**config.mk**
```make
export PLATFORM = ihp-sg13g2
export DESIGN_NAME = inta_sequencer
export DESIGN_NICKNAME = d
export VERILOG_FILES = /design/src/rtl/inta_sequencer.sv
export SDC_FILE = /design/constraint.sdc
export NUM_CORES = 1
export LEC_CHECK = 0
export ABC_AREA = 1
export BUFFER_PORTS_ARGS = -buffer_cell sg13g2_buf_2
export CORE_MARGIN = 24
export CORE_UTILIZATION = 47
export CTS_BUF_LIST = sg13g2_buf_8
export DETAILED_ROUTE_END_ITERATION = 10
export PLACE_DENSITY = 0.66
export SETUP_SLACK_MARGIN = 0.3
export SLEW_MARGIN = 10
export SYNTH_ARGS = -nofsm -noshare
export SYNTH_HDL_FRONTEND = slang
export SYNTH_SLANG_ARGS = --single-unit
```
**constraint.sdc**
```tcl
create_clock -name clk -period 1.45 [get_ports clk]
set_clock_uncertainty 0.15 [all_clocks]
set_input_delay 0 -clock clk [delete_from_list [all_inputs] [get_ports clk]]
set_output_delay 0 -clock clk [all_outputs]
set_load 0.005 [all_outputs]
```
**src/rtl/inta_sequencer.sv**
```systemverilog
// 8259-style interrupt-acknowledge sequencer.
// Tracks the two CPU INTA pulses, freezes the winning request at the first
// falling edge, drives or matches the cascade bus depending on role, gates the
// vector onto the data bus during the second pulse and issues ISR strobes.
//
// state | meaning
// ------+------------------------------------------------------------
// IDLE  | no acknowledge in progress, waiting for an armed INTA fall
// ACK1  | first INTA pulse low, request frozen
// GAP   | between pulses, gap counter running toward abort
// ACK2  | second INTA pulse low, vector driven if this device owns it
module inta_sequencer #(
  parameter int GAP_TIMEOUT = 64,
  parameter int CNT_W       = 7
) (
  input  logic       clk,
  input  logic       rst_n,
  input  logic       intaN,
  input  logic       SNGL,
  input  logic       SP,
  input  logic       AEOI,
  input  logic [7:0] slaveReg,
  input  logic       reqValid,
  input  logic [2:0] reqId,
  input  logic [2:0] cascIn,
  output logic [2:0] cascOut,
  output logic       cascOe,
  output logic       vecOe,
  output logic [2:0] vecId,
  output logic       isrSet,
  output logic       isrClr,
  output logic [2:0] isrId,
  output logic       spurious,
  output logic       busy,
  output logic       abort
);

  typedef enum logic [1:0] {
    ST_IDLE = 2'd0,
    ST_ACK1 = 2'd1,
    ST_GAP  = 2'd2,
    ST_ACK2 = 2'd3
  } state_t;

  typedef enum logic [1:0] {
    ROLE_SINGLE = 2'd0,
    ROLE_MASTER = 2'd1,
    ROLE_SLAVE  = 2'd2
  } role_t;

  localparam logic [CNT_W-1:0] CNT_LAST = CNT_W'(GAP_TIMEOUT - 1);

  state_t           state;
  role_t            role_q;
  role_t            role_now;
  logic             inta_s1;
  logic             inta_s2;
  logic             inta_d;
  logic             inta_fall;
  logic             inta_rise;
  logic             armed;
  logic             req_at_fall;
  logic             sel;
  logic             set_issued;
  logic [CNT_W-1:0] gap_cnt;
  logic [2:0]       grant;
  logic             grant_spur;
  logic             slave_match;
  logic             vec_en;

  // Two-flop synchroniser plus one delay stage for edge detection. Resetting to
  // 0 means a pin held low through reset never looks like a falling edge.
  always_ff @(posedge clk or negedge rst_n) begin
    if (!rst_n) begin
      inta_s1 <= 1'b0;
      inta_s2 <= 1'b0;
      inta_d  <= 1'b0;
    end else begin
      inta_s1 <= intaN;
      inta_s2 <= inta_s1;
      inta_d  <= inta_s2;
    end
  end

  assign inta_fall = inta_d & ~inta_s2;
  assign inta_rise = ~inta_d & inta_s2;

  // Acknowledges are only accepted once INTA has been observed high after reset.
  always_ff @(posedge clk or negedge rst_n) begin
    if (!rst_n) armed <= 1'b0;
    else if (inta_s2) armed <= 1'b1;
  end

  // Role decode from the live configuration pins, used while idle.
  always_comb begin
    role_now = ROLE_SLAVE;
    if (SNGL) role_now = ROLE_SINGLE;
    else if (SP) role_now = ROLE_MASTER;
  end

  // Winning request at the first fall; no request means a spurious IR7 ack.
  always_comb begin
    grant      = reqValid ? reqId : 3'd7;
    grant_spur = !reqValid;
  end

  // Slave selection by the master's cascade code against our own ID.
  assign slave_match = (cascIn == slaveReg[2:0]) && req_at_fall;

  // Whether this device supplies the vector byte during the second pulse.
  always_comb begin
    vec_en = 1'b0;
    case (role_q)
      ROLE_SINGLE: vec_en = 1'b1;
      ROLE_MASTER: vec_en = !slaveReg[vecId];
      ROLE_SLAVE:  vec_en = sel;
      default:     vec_en = 1'b0;
    endcase
  end

  assign busy = (state != ST_IDLE);

  // Acknowledge sequencer with registered outputs and one-cycle strobes.
  always_ff @(posedge clk or negedge rst_n) begin
    if (!rst_n) begin
      state       <= ST_IDLE;
      role_q      <= ROLE_SINGLE;
      req_at_fall <= 1'b0;
      sel         <= 1'b0;
      set_issued  <= 1'b0;
      gap_cnt     <= '0;
      cascOut     <= 3'd0;
      cascOe      <= 1'b0;
      vecOe       <= 1'b0;
      vecId       <= 3'd0;
      isrSet      <= 1'b0;
      isrClr      <= 1'b0;
      isrId       <= 3'd0;
      spurious    <= 1'b0;
      abort       <= 1'b0;
    end else begin
      isrSet <= 1'b0;
      isrClr <= 1'b0;
      abort  <= 1'b0;
      case (state)
        ST_IDLE: begin
          role_q <= role_now;
          if (inta_fall && armed) begin
            vecId       <= grant;
            isrId       <= grant;
            spurious    <= grant_spur;
            req_at_fall <= reqValid;
            if ((role_now != ROLE_SLAVE) && !grant_spur) begin
              isrSet     <= 1'b1;
              set_issued <= 1'b1;
            end
            if ((role_now == ROLE_MASTER) && slaveReg[grant] && !grant_spur) begin
              cascOut <= grant;
              cascOe  <= 1'b1;
            end
            state <= ST_ACK1;
          end
        end
        ST_ACK1: begin
          if (inta_rise) begin
            if ((role_q == ROLE_SLAVE) && slave_match) begin
              sel        <= 1'b1;
              isrSet     <= 1'b1;
              set_issued <= 1'b1;
            end
            gap_cnt <= '0;
            state   <= ST_GAP;
          end
        end
        ST_GAP: begin
          if (inta_fall) begin
            vecOe <= vec_en;
            state <= ST_ACK2;
          end else if (gap_cnt == CNT_LAST) begin
            // Timeout: an ISR bit already set is left for software to clear.
            abort      <= 1'b1;
            cascOe     <= 1'b0;
            cascOut    <= 3'd0;
            spurious   <= 1'b0;
            sel        <= 1'b0;
            set_issued <= 1'b0;
            state      <= ST_IDLE;
          end else begin
            gap_cnt <= gap_cnt + CNT_W'(1);
          end
        end
        ST_ACK2: begin
          if (inta_rise) begin
            vecOe   <= 1'b0;
            cascOe  <= 1'b0;
            cascOut <= 3'd0;
            if (AEOI && set_issued) begin
              isrClr <= 1'b1;
              isrId  <= vecId;
            end
            sel        <= 1'b0;
            spurious   <= 1'b0;
            set_issued <= 1'b0;
            state      <= ST_IDLE;
          end
        end
        default: state <= ST_IDLE;
      endcase
    end
  end

endmodule

```
==> results.py, run 1 <==
metrics = {
    "run_status": {
        "status": "completed",
    },
    "die": {
        "num_rows": 21,
        "die_x_um": 131,
        "io_pins": 37,
        "fp.dieH_um": 131,
        "start_util": 0.496,
        "tap_cells": 0,
        "dieArea_mm2": 0.0173,
        "core-area_mm2": 0.00659,
    },
    "cts": {
        "cts_tree": "built",
        "cts_made_buffers": 9,
        "root_buffer": "buf_8",
        "worstSkewPairLatency_ns": 0.17,
        "clk_pin_slew_worst_paths_ns": 0.03,
        "clock-sinks": 33,
        "h-tree-depth": 3,
        "cts.path.max_buffers": 2,
    },
    "synth": {
        "syn_nets": 250,
        "yosysTopAreaCellShare": 0.494,
        "synthTopCellsByArea": "dfrbpq_1, nand2_1, nand3_1, o21ai_1, nor2_1",
        "yosysSeqAreaShare": 0.494,
        "synth-compound-area-share": 0.105,
        "synth_comb_area_leader": "simple AND/OR/NAND/NOR gates",
        "post_synth_xor_area_fraction": 0.0177,
        "synth.distinct_cells": 23,
        "syn_area_per_cell_um2": 14.3,
        "synth.largest_area_cell": "dfrbpq_1",
        "syn_inst": 229,
        "yosysWarnings": 1,
        "muxShareOfSynthArea": 0,
        "yosys.area_share.simple": 0.321,
        "mappedNetlistArea_mm2": 0.00327,
        "ys_seq_elements": 33,
    },
    "worst_setup_path": {
        "cp-end-kind": "flop",
        "critPathLaunchType": "flop",
        "crit_type": "flop to flop",
        "reg2reg_slack_ns": 0.14,
        "r2r-end": "gap_cnt[4]",
        "crit_fanout": 4,
        "rr_startpoint": "gap_cnt[2]",
        "cp.required_ns": 1.34,
        "r2r_cells": 11,
        "arrival_ns": 1.20,
    },
    "place": {
        "place_ws_ns": 0.0887,
        "io_buffers": 36,
        "place_congestion": 0.540,
        "dpl.hpwl_um": 4930,
        "placed_cells": 275,
    },
    "pwr": {
        "total_power_uw": 3910,
        "p_switching_uw": 1160,
        "swShare": 0.297,
        "vdd_drop_max_v": 0.0120,
        "leakage_uw": 0.165,
        "cellPowerDensity_mw_per_mm2": 884,
        "share_comb_of_total_power": 0.363,
        "intPower_uw": 2750,
        "p_seq_frac": 0.450,
        "clkPwrFrac": 0.188,
    },
    "grt": {
        "grt_pass1_vias": 1820,
        "grt_pass1_wl_um": 10800,
        "antenna_found_initial": 0,
        "gr-total-overflow": 0,
        "grtUsageTotal": 0.0551,
        "grt_max_degree": 9,
    },
    "sta": {
        "fmax_ghz": 0.764,
        "maxSlewHeadroom": 0.917,
        "hold_viol_final": 0,
        "tightest_slew_ns": 0.209,
        "slew_viol_final": 0,
        "setup_slack_ns": 0.141,
        "fin_crit_sh": 0.903,
        "setup_viol_count_final": 0,
        "grt_setup_unrepaired": "yes",
        "timing.final.crit_period_ns": 1.31,
        "setup_tns_ns": 0,
        "drv_fanout": 0,
    },
    "routing": {
        "viasPerCell": 5.42,
        "final_antenna_net_count": 0,
        "metal2_length_um": 3780,
        "routed_wl_um": 6870,
        "vias": 1804,
        "metal3WireLength_um": 2950,
        "wl_metal4_um": 147,
        "drt_drc_violations_left": 0,
        "routedWlPerCell_um": 20.6,
        "drt_iter0_drc": 104,
        "dr.pass1.iters": 4,
        "top_layer": "Metal4",
    },
    "final_layout": {
        "final_layout_size_suffix_gt1_frac": 0.285,
        "seq_area_mm2": 0.00162,
        "insertedDiodeCount": 0,
        "nets": 349,
        "nFillCells": 334,
        "syn_to_final_growth_pct": 35.2,
        "final_cells": 333,
        "multi_input_area_mm2": 0.00154,
    },
    "min_path": {
        "hold_path_end": "cascOut[2]",
        "min_path_cells": 4,
        "hold_path_class": "input port to flop",
        "holdCritStartpoint": "reqValid",
    },
    "job": {
        "drv_cap": 0,
    },
}
## cell usage after synthesis (all sizes together)
library cell / count
nand2: 50
dfrbpq: 33
inv: 29
nor2: 26
nand3: 23
a21oi: 18
o21ai: 18
nand2b: 12
nor2b: 6
nor3: 3
xnor2: 3
buf: 2
nand3b: 2
a21o: 1
and3: 1
nand4: 1
xor2: 1
## routing by layer
layer,global-route usage,vias to the layer above
Metal4,0,0
Metal2,0.142,794
Metal1,-,971
Metal5,0,-
Metal3,0.0852,39
## through the flow
step | cell area, um2 | hold WS, ns | utilization
2_1_floorplan | 3280 | -0.118 | -
3_3_place_gp | 3660 | -0.0574 | 0.555
3_5_place_dp | 3660 | -0.0559 | 0.555
4_1_cts | 4300 | 0.00394 | 0.652
5_1_grt | 4420 | 0.0253 | 0.671
6_report | 4420 | 0.00940 | 0.671
## cells by family (layout without fill, tap and decap cells)
| kind of cell | count (synthesis) | in the layout |
|---|---|---|
| xor gates and xnor gates | 4 | 4 |
| DFF | 33 | 33 |
| buffers and inverters | 31 | 135 |
| and+or+nand+nor | 124 | 124 |
| AOI/OAI and AO/OA | 37 | 37 |
## final cells by class
class	instances	share of cell area
sequential	33	0.367
multi-input combinational	165	0.348
timing repair buffer	90	0.190
clock buffer	9	0.0480
inverter	29	0.0381
clock inverter	7	0.00861
## critical path, stage by stage (launching register included)
cell	delay (ns)
dfrbpq_1	0.18
nand3_1	0.13
nor2b_2	0.10
nand2_2	0.08
nor2b_2	0.07
nand2_2	0.09
nand2_2	0.05
nand2_2	0.06
nand2_2	0.08
buf_2	0.11
nand2_2	0.04
o21ai_1	0.04
## power by group through the flow
stage | Sequential, uW | Clock (uW) | Combinational, uW
2_1_floorplan | 1730 | 0 | 719
3_3_place_gp | 1760 | 0 | 1050
3_5_place_dp | 1770 | 0 | 1050
4_1_cts | 1750 | 746 | 1310
5_1_grt | 1790 | 783 | 1580
6_report | 1760 | 734 | 1420
## sequential cells by signal (all words and copies together), names as in the netlist, 2 cells and up
register / cells
isrId: 3
gap_cnt: 7
cascOut: 3
vecId: 3
state: 2
role_q: 2
## layout by cell type, fill, tap and decap left out, drive strengths merged
cell type | netlist | layout
xnor2 | 3 | 3
o21ai | 18 | 18
nand3 | 23 | 23
dfrbpq | 33 | 33
nor2b | 6 | 6
nand4 | 1 | 1
and3 | 1 | 1
buf | 2 | 90
nand3b | 2 | 2
a21o | 1 | 1
xor2 | 1 | 1
nand2 | 50 | 50
inv | 29 | 36
nor2 | 26 | 26
nand2b | 12 | 12
dlygate4sd3 | 0 | 9
nor3 | 3 | 3
a21oi | 18 | 18
## what timing repair did
action                     4_1_cts  5_1_grt
pin swaps                        6        4
gates resized for setup         19       12
setup buffers                   21       12
hold buffers                     9        0
gates cloned                     0        0
setup endpoints to repair       23       24
hold endpoints to repair        10        0
## worst max path at each step
stage	start	endpoint	cells after the start
2_1_floorplan	gap_cnt[1]	cascOe	9
3_3_place_gp	state[1]	cascOut[1]	8
3_5_place_dp	gap_cnt[1]	gap_cnt[4]	11
4_1_cts	gap_cnt[0]	cascOut[2]	9
5_1_grt	gap_cnt[2]	gap_cnt[4]	11
6_report	gap_cnt[2]	gap_cnt[4]	11
(Power assumes the default switching activity.)
==> inputs of run 2 (changes only) <==
--- a/config.mk
+++ b/config.mk
@@ -7,10 +7,12 @@
 export LEC_CHECK = 0
 export ABC_AREA = 1
 export BUFFER_PORTS_ARGS = -buffer_cell sg13g2_buf_2
+export CORE_ASPECT_RATIO = 0.9
 export CORE_MARGIN = 24
 export CORE_UTILIZATION = 47
 export CTS_BUF_LIST = sg13g2_buf_8
 export DETAILED_ROUTE_END_ITERATION = 10
+export GPL_ROUTABILITY_DRIVEN = 0
 export PLACE_DENSITY = 0.66
 export SETUP_SLACK_MARGIN = 0.3
 export SLEW_MARGIN = 10
==> constraint.sdc (replaced) <==
create_clock -name clk -period 1.45 [get_ports clk]
set_clock_uncertainty 0.15 [all_clocks]
set_input_delay 0.0725 -clock clk [delete_from_list [all_inputs] [get_ports clk]]
set_output_delay 0.0725 -clock clk [all_outputs]
set_load 0.005 [all_outputs]
==> results.py, run 2 (synthesis results as in run 1) <==
metrics = {
    "pwr": {
        "leakage_uw": 0.162,
        "total_power_uw": 3920,
        "vdd_drop_max_v": 0.00757,
        "cellPowerDensity_mw_per_mm2": 878,
    },
    "sta": {
        "hold_viol_final": 0,
        "setup_viol_count_final": 0,
        "setup_slack_ns": 0.0192,
        "fin_crit_sh": 0.987,
        "fmax_ghz": 0.699,
        "slew_viol_final": 0,
        "drv_fanout": 0,
        "tightest_slew_ns": 0.240,
        "grt_setup_unrepaired": "yes",
        "maxSlewHeadroom": 0.904,
        "timing.final.crit_period_ns": 1.43,
    },
    "final_layout": {
        "insertedDiodeCount": 0,
        "final_cells": 341,
        "largest_reg_flops": 7,
        "final_area_mm2": 0.00447,
        "final_layout_size_suffix_gt1_frac": 0.311,
        "top_register": "gap_cnt",
        "layout_commonest_cell": "buf_1",
        "syn_to_final_growth_pct": 36.5,
        "final_cell_mix": "buf_1, buf_2, inv_1",
        "nets": 357,
    },
    "die": {
        "num_rows": 20,
        "start_util": 0.493,
        "io_pins": 37,
        "tap_cells": 0,
        "dieArea_mm2": 0.0173,
        "die_x_um": 136,
        "fp.dieH_um": 127,
        "core-area_mm2": 0.00664,
    },
    "worst_setup_path": {
        "cp.required_ns": 1.35,
        "critPathLaunchType": "flop",
        "worst-path-buf-inv": 2,
        "cp-end-kind": "flop",
        "slowest_stage": "dfrbpq_2",
        "arrival_ns": 1.33,
        "path_cells": "nand3_1 -> nor2b_2 -> buf_1 -> nand2_2 -> nor2b_2 -> nand2_2 -> a21oi_2 -> buf_1 -> nand3_1 -> nand2_2",
        "cp_common_cell": "nand2_2",
        "crit_type": "flop to flop",
        "max_stage_delay_ns": 0.18,
        "crit_fanout": 7,
        "cp_top_family": "simple AND/OR/NAND/NOR gates",
    },
    "routing": {
        "routed_wl_um": 7320,
        "drt_iter0_drc": 73,
        "routedWlPerCell_um": 21.5,
        "metal3WireLength_um": 3190,
        "drt_drc_violations_left": 0,
        "dr.pass1.iters": 4,
        "vias": 1861,
        "wl_metal4_um": 283,
        "final_antenna_net_count": 0,
        "viasPerCell": 5.46,
        "metal2_length_um": 3820,
    },
    "cts": {
        "cts.path.max_buffers": 2,
        "root_buffer": "buf_8",
        "cts_tree": "built",
        "worstSkewPairLatency_ns": 0.17,
        "cts_made_buffers": 9,
        "clk_pin_slew_worst_paths_ns": 0.03,
        "h-tree-depth": 3,
        "clock-sinks": 33,
    },
    "place": {
        "io_buffers": 36,
        "dpl.hpwl_um": 4910,
        "place_area_mm2": 0.00365,
        "place_ws_ns": 0.0702,
        "placed_cells": 272,
    },
    "grt": {
        "antenna_found_initial": 0,
        "grt_pass1_vias": 1841,
        "gr-total-overflow": 0,
        "grt_pass1_wl_um": 10900,
        "grtUsageTotal": 0.0570,
        "grt_max_degree": 9,
    },
    "min_path": {
        "hold_path_class": "flop to flop",
    },
    "run_status": {
        "status": "completed",
    },
    "job": {
        "drv_cap": 0,
    },
}
[run 2: cell types whose count changed in the layout (fill, tap and decap cells not counted), moves of 2 or more]
cell / previous run / this run
buf_2: 40 / 43
dlygate4sd3_1: 9 / 5
nand2_1: 32 / 28
inv_2: 3 / 5
nand2_2: 18 / 22
a21oi_1: 14 / 12
inv_1: 32 / 30
a21oi_2: 4 / 6
buf_1: 39 / 49
[run 2: final timing paths]
check	cells past startpoint	endpoint	slack, ns	startpoint
worst max-delay path	10	cascOut[1]	0.02	gap_cnt[1]
worst min register to register	0	inta_s2	0.04	inta_s1
max in group asynchronous	3	inta_s2	0.49	rst_n
min in group asynchronous	2	isrSet	0.35	rst_n
worst min-delay path	0	inta_s2	0.04	inta_s1
worst max register to register	10	cascOut[1]	0.02	gap_cnt[1]
[run 2: report_power, final]
part	switching, uW	internal (uW)
registers	126	1630
clock network	264	469
logic	812	622
total	1200	2720
[run 2: worst register-to-register path, stage by stage, from the launching register on]
cell,delay (ns)
dfrbpq_2,0.18
nand3_1,0.12
nor2b_2,0.09
buf_1,0.09
nand2_2,0.06
nor2b_2,0.08
nand2_2,0.10
a21oi_2,0.18
buf_1,0.11
nand3_1,0.11
nand2_2,0.05
[run 2: stage by stage]
stage	TNS, ns	hold WS, ns	util
after floorplan	0	-0.0453	-
after CTS	0	0.0272	0.651
after global routing	-0.324	0.0449	0.672
after global placement	0	0.0144	0.550
after detailed placement	0	0.0135	0.550
final	0	0.0423	0.672
[run 2: layer usage]
metal	GRT usage	up-vias	part of all wire
Metal1	-	981	-
Metal3	0.0940	52	0.44
Metal4	0	2	0.039
Metal5	0	-	0.0036
Metal2	0.139	826	0.52
[run 2: what timing repair did]
action	CTS	global route
setup buffers	38	10
hold buffers	5	0
gates resized for setup	21	20
setup endpoints to repair	24	21
pin swaps	9	11
hold endpoints to repair	7	0
[run 2: final cells by class]
type / instances / area (um2)
multi-input combinational: 165 / 1570
inverter: 29 / 172
timing repair buffer: 98 / 851
clock buffer: 9 / 212
sequential: 33 / 1620
clock inverter: 7 / 38.1
fill: 355 / 2180
==> inputs of run 3 (changes only) <==
--- a/config.mk
+++ b/config.mk
@@ -14,8 +14,9 @@
 export DETAILED_ROUTE_END_ITERATION = 10
 export GPL_ROUTABILITY_DRIVEN = 0
 export PLACE_DENSITY = 0.66
+export REMOVE_ABC_BUFFERS = 1
 export SETUP_SLACK_MARGIN = 0.3
-export SLEW_MARGIN = 10
+export SLEW_MARGIN = 5
 export SYNTH_ARGS = -nofsm -noshare
 export SYNTH_HDL_FRONTEND = slang
 export SYNTH_SLANG_ARGS = --single-unit
==> results.py, run 3 (synthesis results as in run 1) <==
metrics = {
    "run_status": {
        "status": "completed",
    },
    "worst_setup_path": {
        "crit_type": "flop to flop",
        "arrival_ns": 1.28,
        "cp.required_ns": 1.34,
        "critPathLaunchType": "flop",
        "cp-end-kind": "flop",
        "crit_fanout": 2,
        "reg2reg_slack_ns": 0.06,
    },
    "pwr": {
        "total_power_uw": 3870,
        "cellPowerDensity_mw_per_mm2": 881,
        "share_comb_of_total_power": 0.351,
        "leakage_uw": 0.167,
        "swShare": 0.307,
        "vdd_drop_max_v": 0.00946,
        "p_seq_frac": 0.457,
        "intPower_uw": 2680,
        "p_switching_uw": 1190,
        "clkPwrFrac": 0.193,
    },
    "sta": {
        "setup_tns_ns": 0,
        "slew_viol_final": 0,
        "maxSlewHeadroom": 0.903,
        "fmax_ghz": 0.721,
        "tightest_slew_ns": 0.243,
        "grt_setup_unrepaired": "yes",
        "drv_fanout": 0,
        "holdWs_ns": 0.0447,
        "hold_viol_final": 0,
        "setup_viol_count_final": 0,
        "timing.final.crit_period_ns": 1.39,
        "fin_crit_sh": 0.957,
    },
    "final_layout": {
        "multi_input_area_mm2": 0.00157,
        "seq_area_mm2": 0.00163,
        "largest_reg_flops": 7,
        "final_area_mm2": 0.00439,
        "finish.utilization": 0.661,
        "final_cell_mix": "buf_2, buf_1, inv_1",
        "syn_to_final_growth_pct": 34.3,
        "top_register": "gap_cnt",
        "nFillCells": 351,
        "insertedDiodeCount": 0,
        "layout_commonest_cell": "buf_2",
        "nets": 347,
        "final_layout_size_suffix_gt1_frac": 0.326,
    },
    "die": {
        "core-area_mm2": 0.00664,
        "fp.dieH_um": 127,
        "tap_cells": 0,
        "dieArea_mm2": 0.0173,
        "io_pins": 37,
        "start_util": 0.493,
        "die_x_um": 136,
        "num_rows": 20,
    },
    "routing": {
        "final_antenna_net_count": 0,
        "dr.pass1.iters": 4,
        "viasPerCell": 5.49,
        "drt_drc_violations_left": 0,
        "vias": 1817,
        "routedWlPerCell_um": 22.0,
        "routed_wl_um": 7290,
        "drt_iter0_drc": 67,
    },
    "grt": {
        "gr-total-overflow": 0,
        "grtUsageTotal": 0.0590,
        "grt_pass1_vias": 1891,
        "antenna_found_initial": 0,
        "grt_max_degree": 9,
        "grt_pass1_wl_um": 11200,
    },
    "cts": {
        "h-tree-depth": 3,
        "root_buffer": "buf_8",
        "cts_made_buffers": 9,
        "clock-sinks": 33,
        "clk_pin_slew_worst_paths_ns": 0.03,
        "worstSkewPairLatency_ns": 0.17,
        "cts.path.max_buffers": 2,
        "cts_tree": "built",
    },
    "place": {
        "place_area_mm2": 0.00366,
        "dpl.hpwl_um": 4920,
        "io_buffers": 36,
    },
    "job": {
        "drv_cap": 0,
    },
    "min_path": {
        "hold_path_class": "input port to flop",
    },
}
## run 3: cell count changes in the layout (fill, tap and decap cells not counted), sizes merged
cell and change:
buf -9, dlygate4sd3 -1
## run 3: area by class of cell
cell class / count / share of cell area
Clock buffer: 9 / 0.0483
Clock inverter: 7 / 0.00867
Inverter: 29 / 0.0388
Multi-Input combinational cell: 165 / 0.359
Sequential cell: 33 / 0.371
Timing Repair Buffer: 88 / 0.175
## run 3: layer usage
layer	wire [um]	GRT usage	vias to the layer above
Metal1	-	-	967
Metal2	3610	0.141	801
Metal3	3370	0.0986	47
Metal4	274	0.000804	2
Metal5	23	0	-
## run 3: path summary, 6_finish.rpt
path | start | depth (start not counted) | to
max in group asynchronous | rst_n | 2 | state[0]
worst max-delay path | gap_cnt[0] | 11 | gap_cnt[4]
worst min register to register | inta_s1 | 0 | inta_s2
min in group asynchronous | rst_n | 2 | set_issued
worst max register to register | gap_cnt[0] | 11 | gap_cnt[4]
worst min-delay path | reqValid | 4 | cascOut[1]
## run 3: power groups by stage
stage | Sequential, uW | Combinational [uW] | Clock (uW)
2_1_floorplan | 1740 | 677 | 0
3_3_place_gp | 1770 | 1080 | 0
3_5_place_dp | 1770 | 1080 | 0
4_1_cts | 1760 | 1200 | 755
5_1_grt | 1790 | 1520 | 806
6_report | 1770 | 1360 | 745
## run 3: critical path, stage by stage (launching register included)
cell and delay, ns:
dfrbpq_2 0.18, nand3_1 0.12, nor2b_2 0.09, buf_2 0.09
buf_2 0.08, buf_1 0.06, buf_1 0.06, buf_1 0.07
buf_2 0.08, o21ai_1 0.07, nand2b_1 0.12, o21ai_1 0.09
## run 3: repair_timing
action | 4_1_cts | 5_1_grt
endpoints found under the setup margin | 24 | 25
endpoints found under the hold margin | 4 | 0
pin swaps | 4 | 6
gates resized for setup | 16 | 30
setup buffers | 27 | 9
hold buffers | 4 | 0
## run 3: stage by stage
step	setup slack (ns)	instances
floorplan	0.237	227
global placement	0.0744	275
detailed placement	0.0502	275
CTS	0.177	322
global route	-0.0124	331
finish	0.0621	331
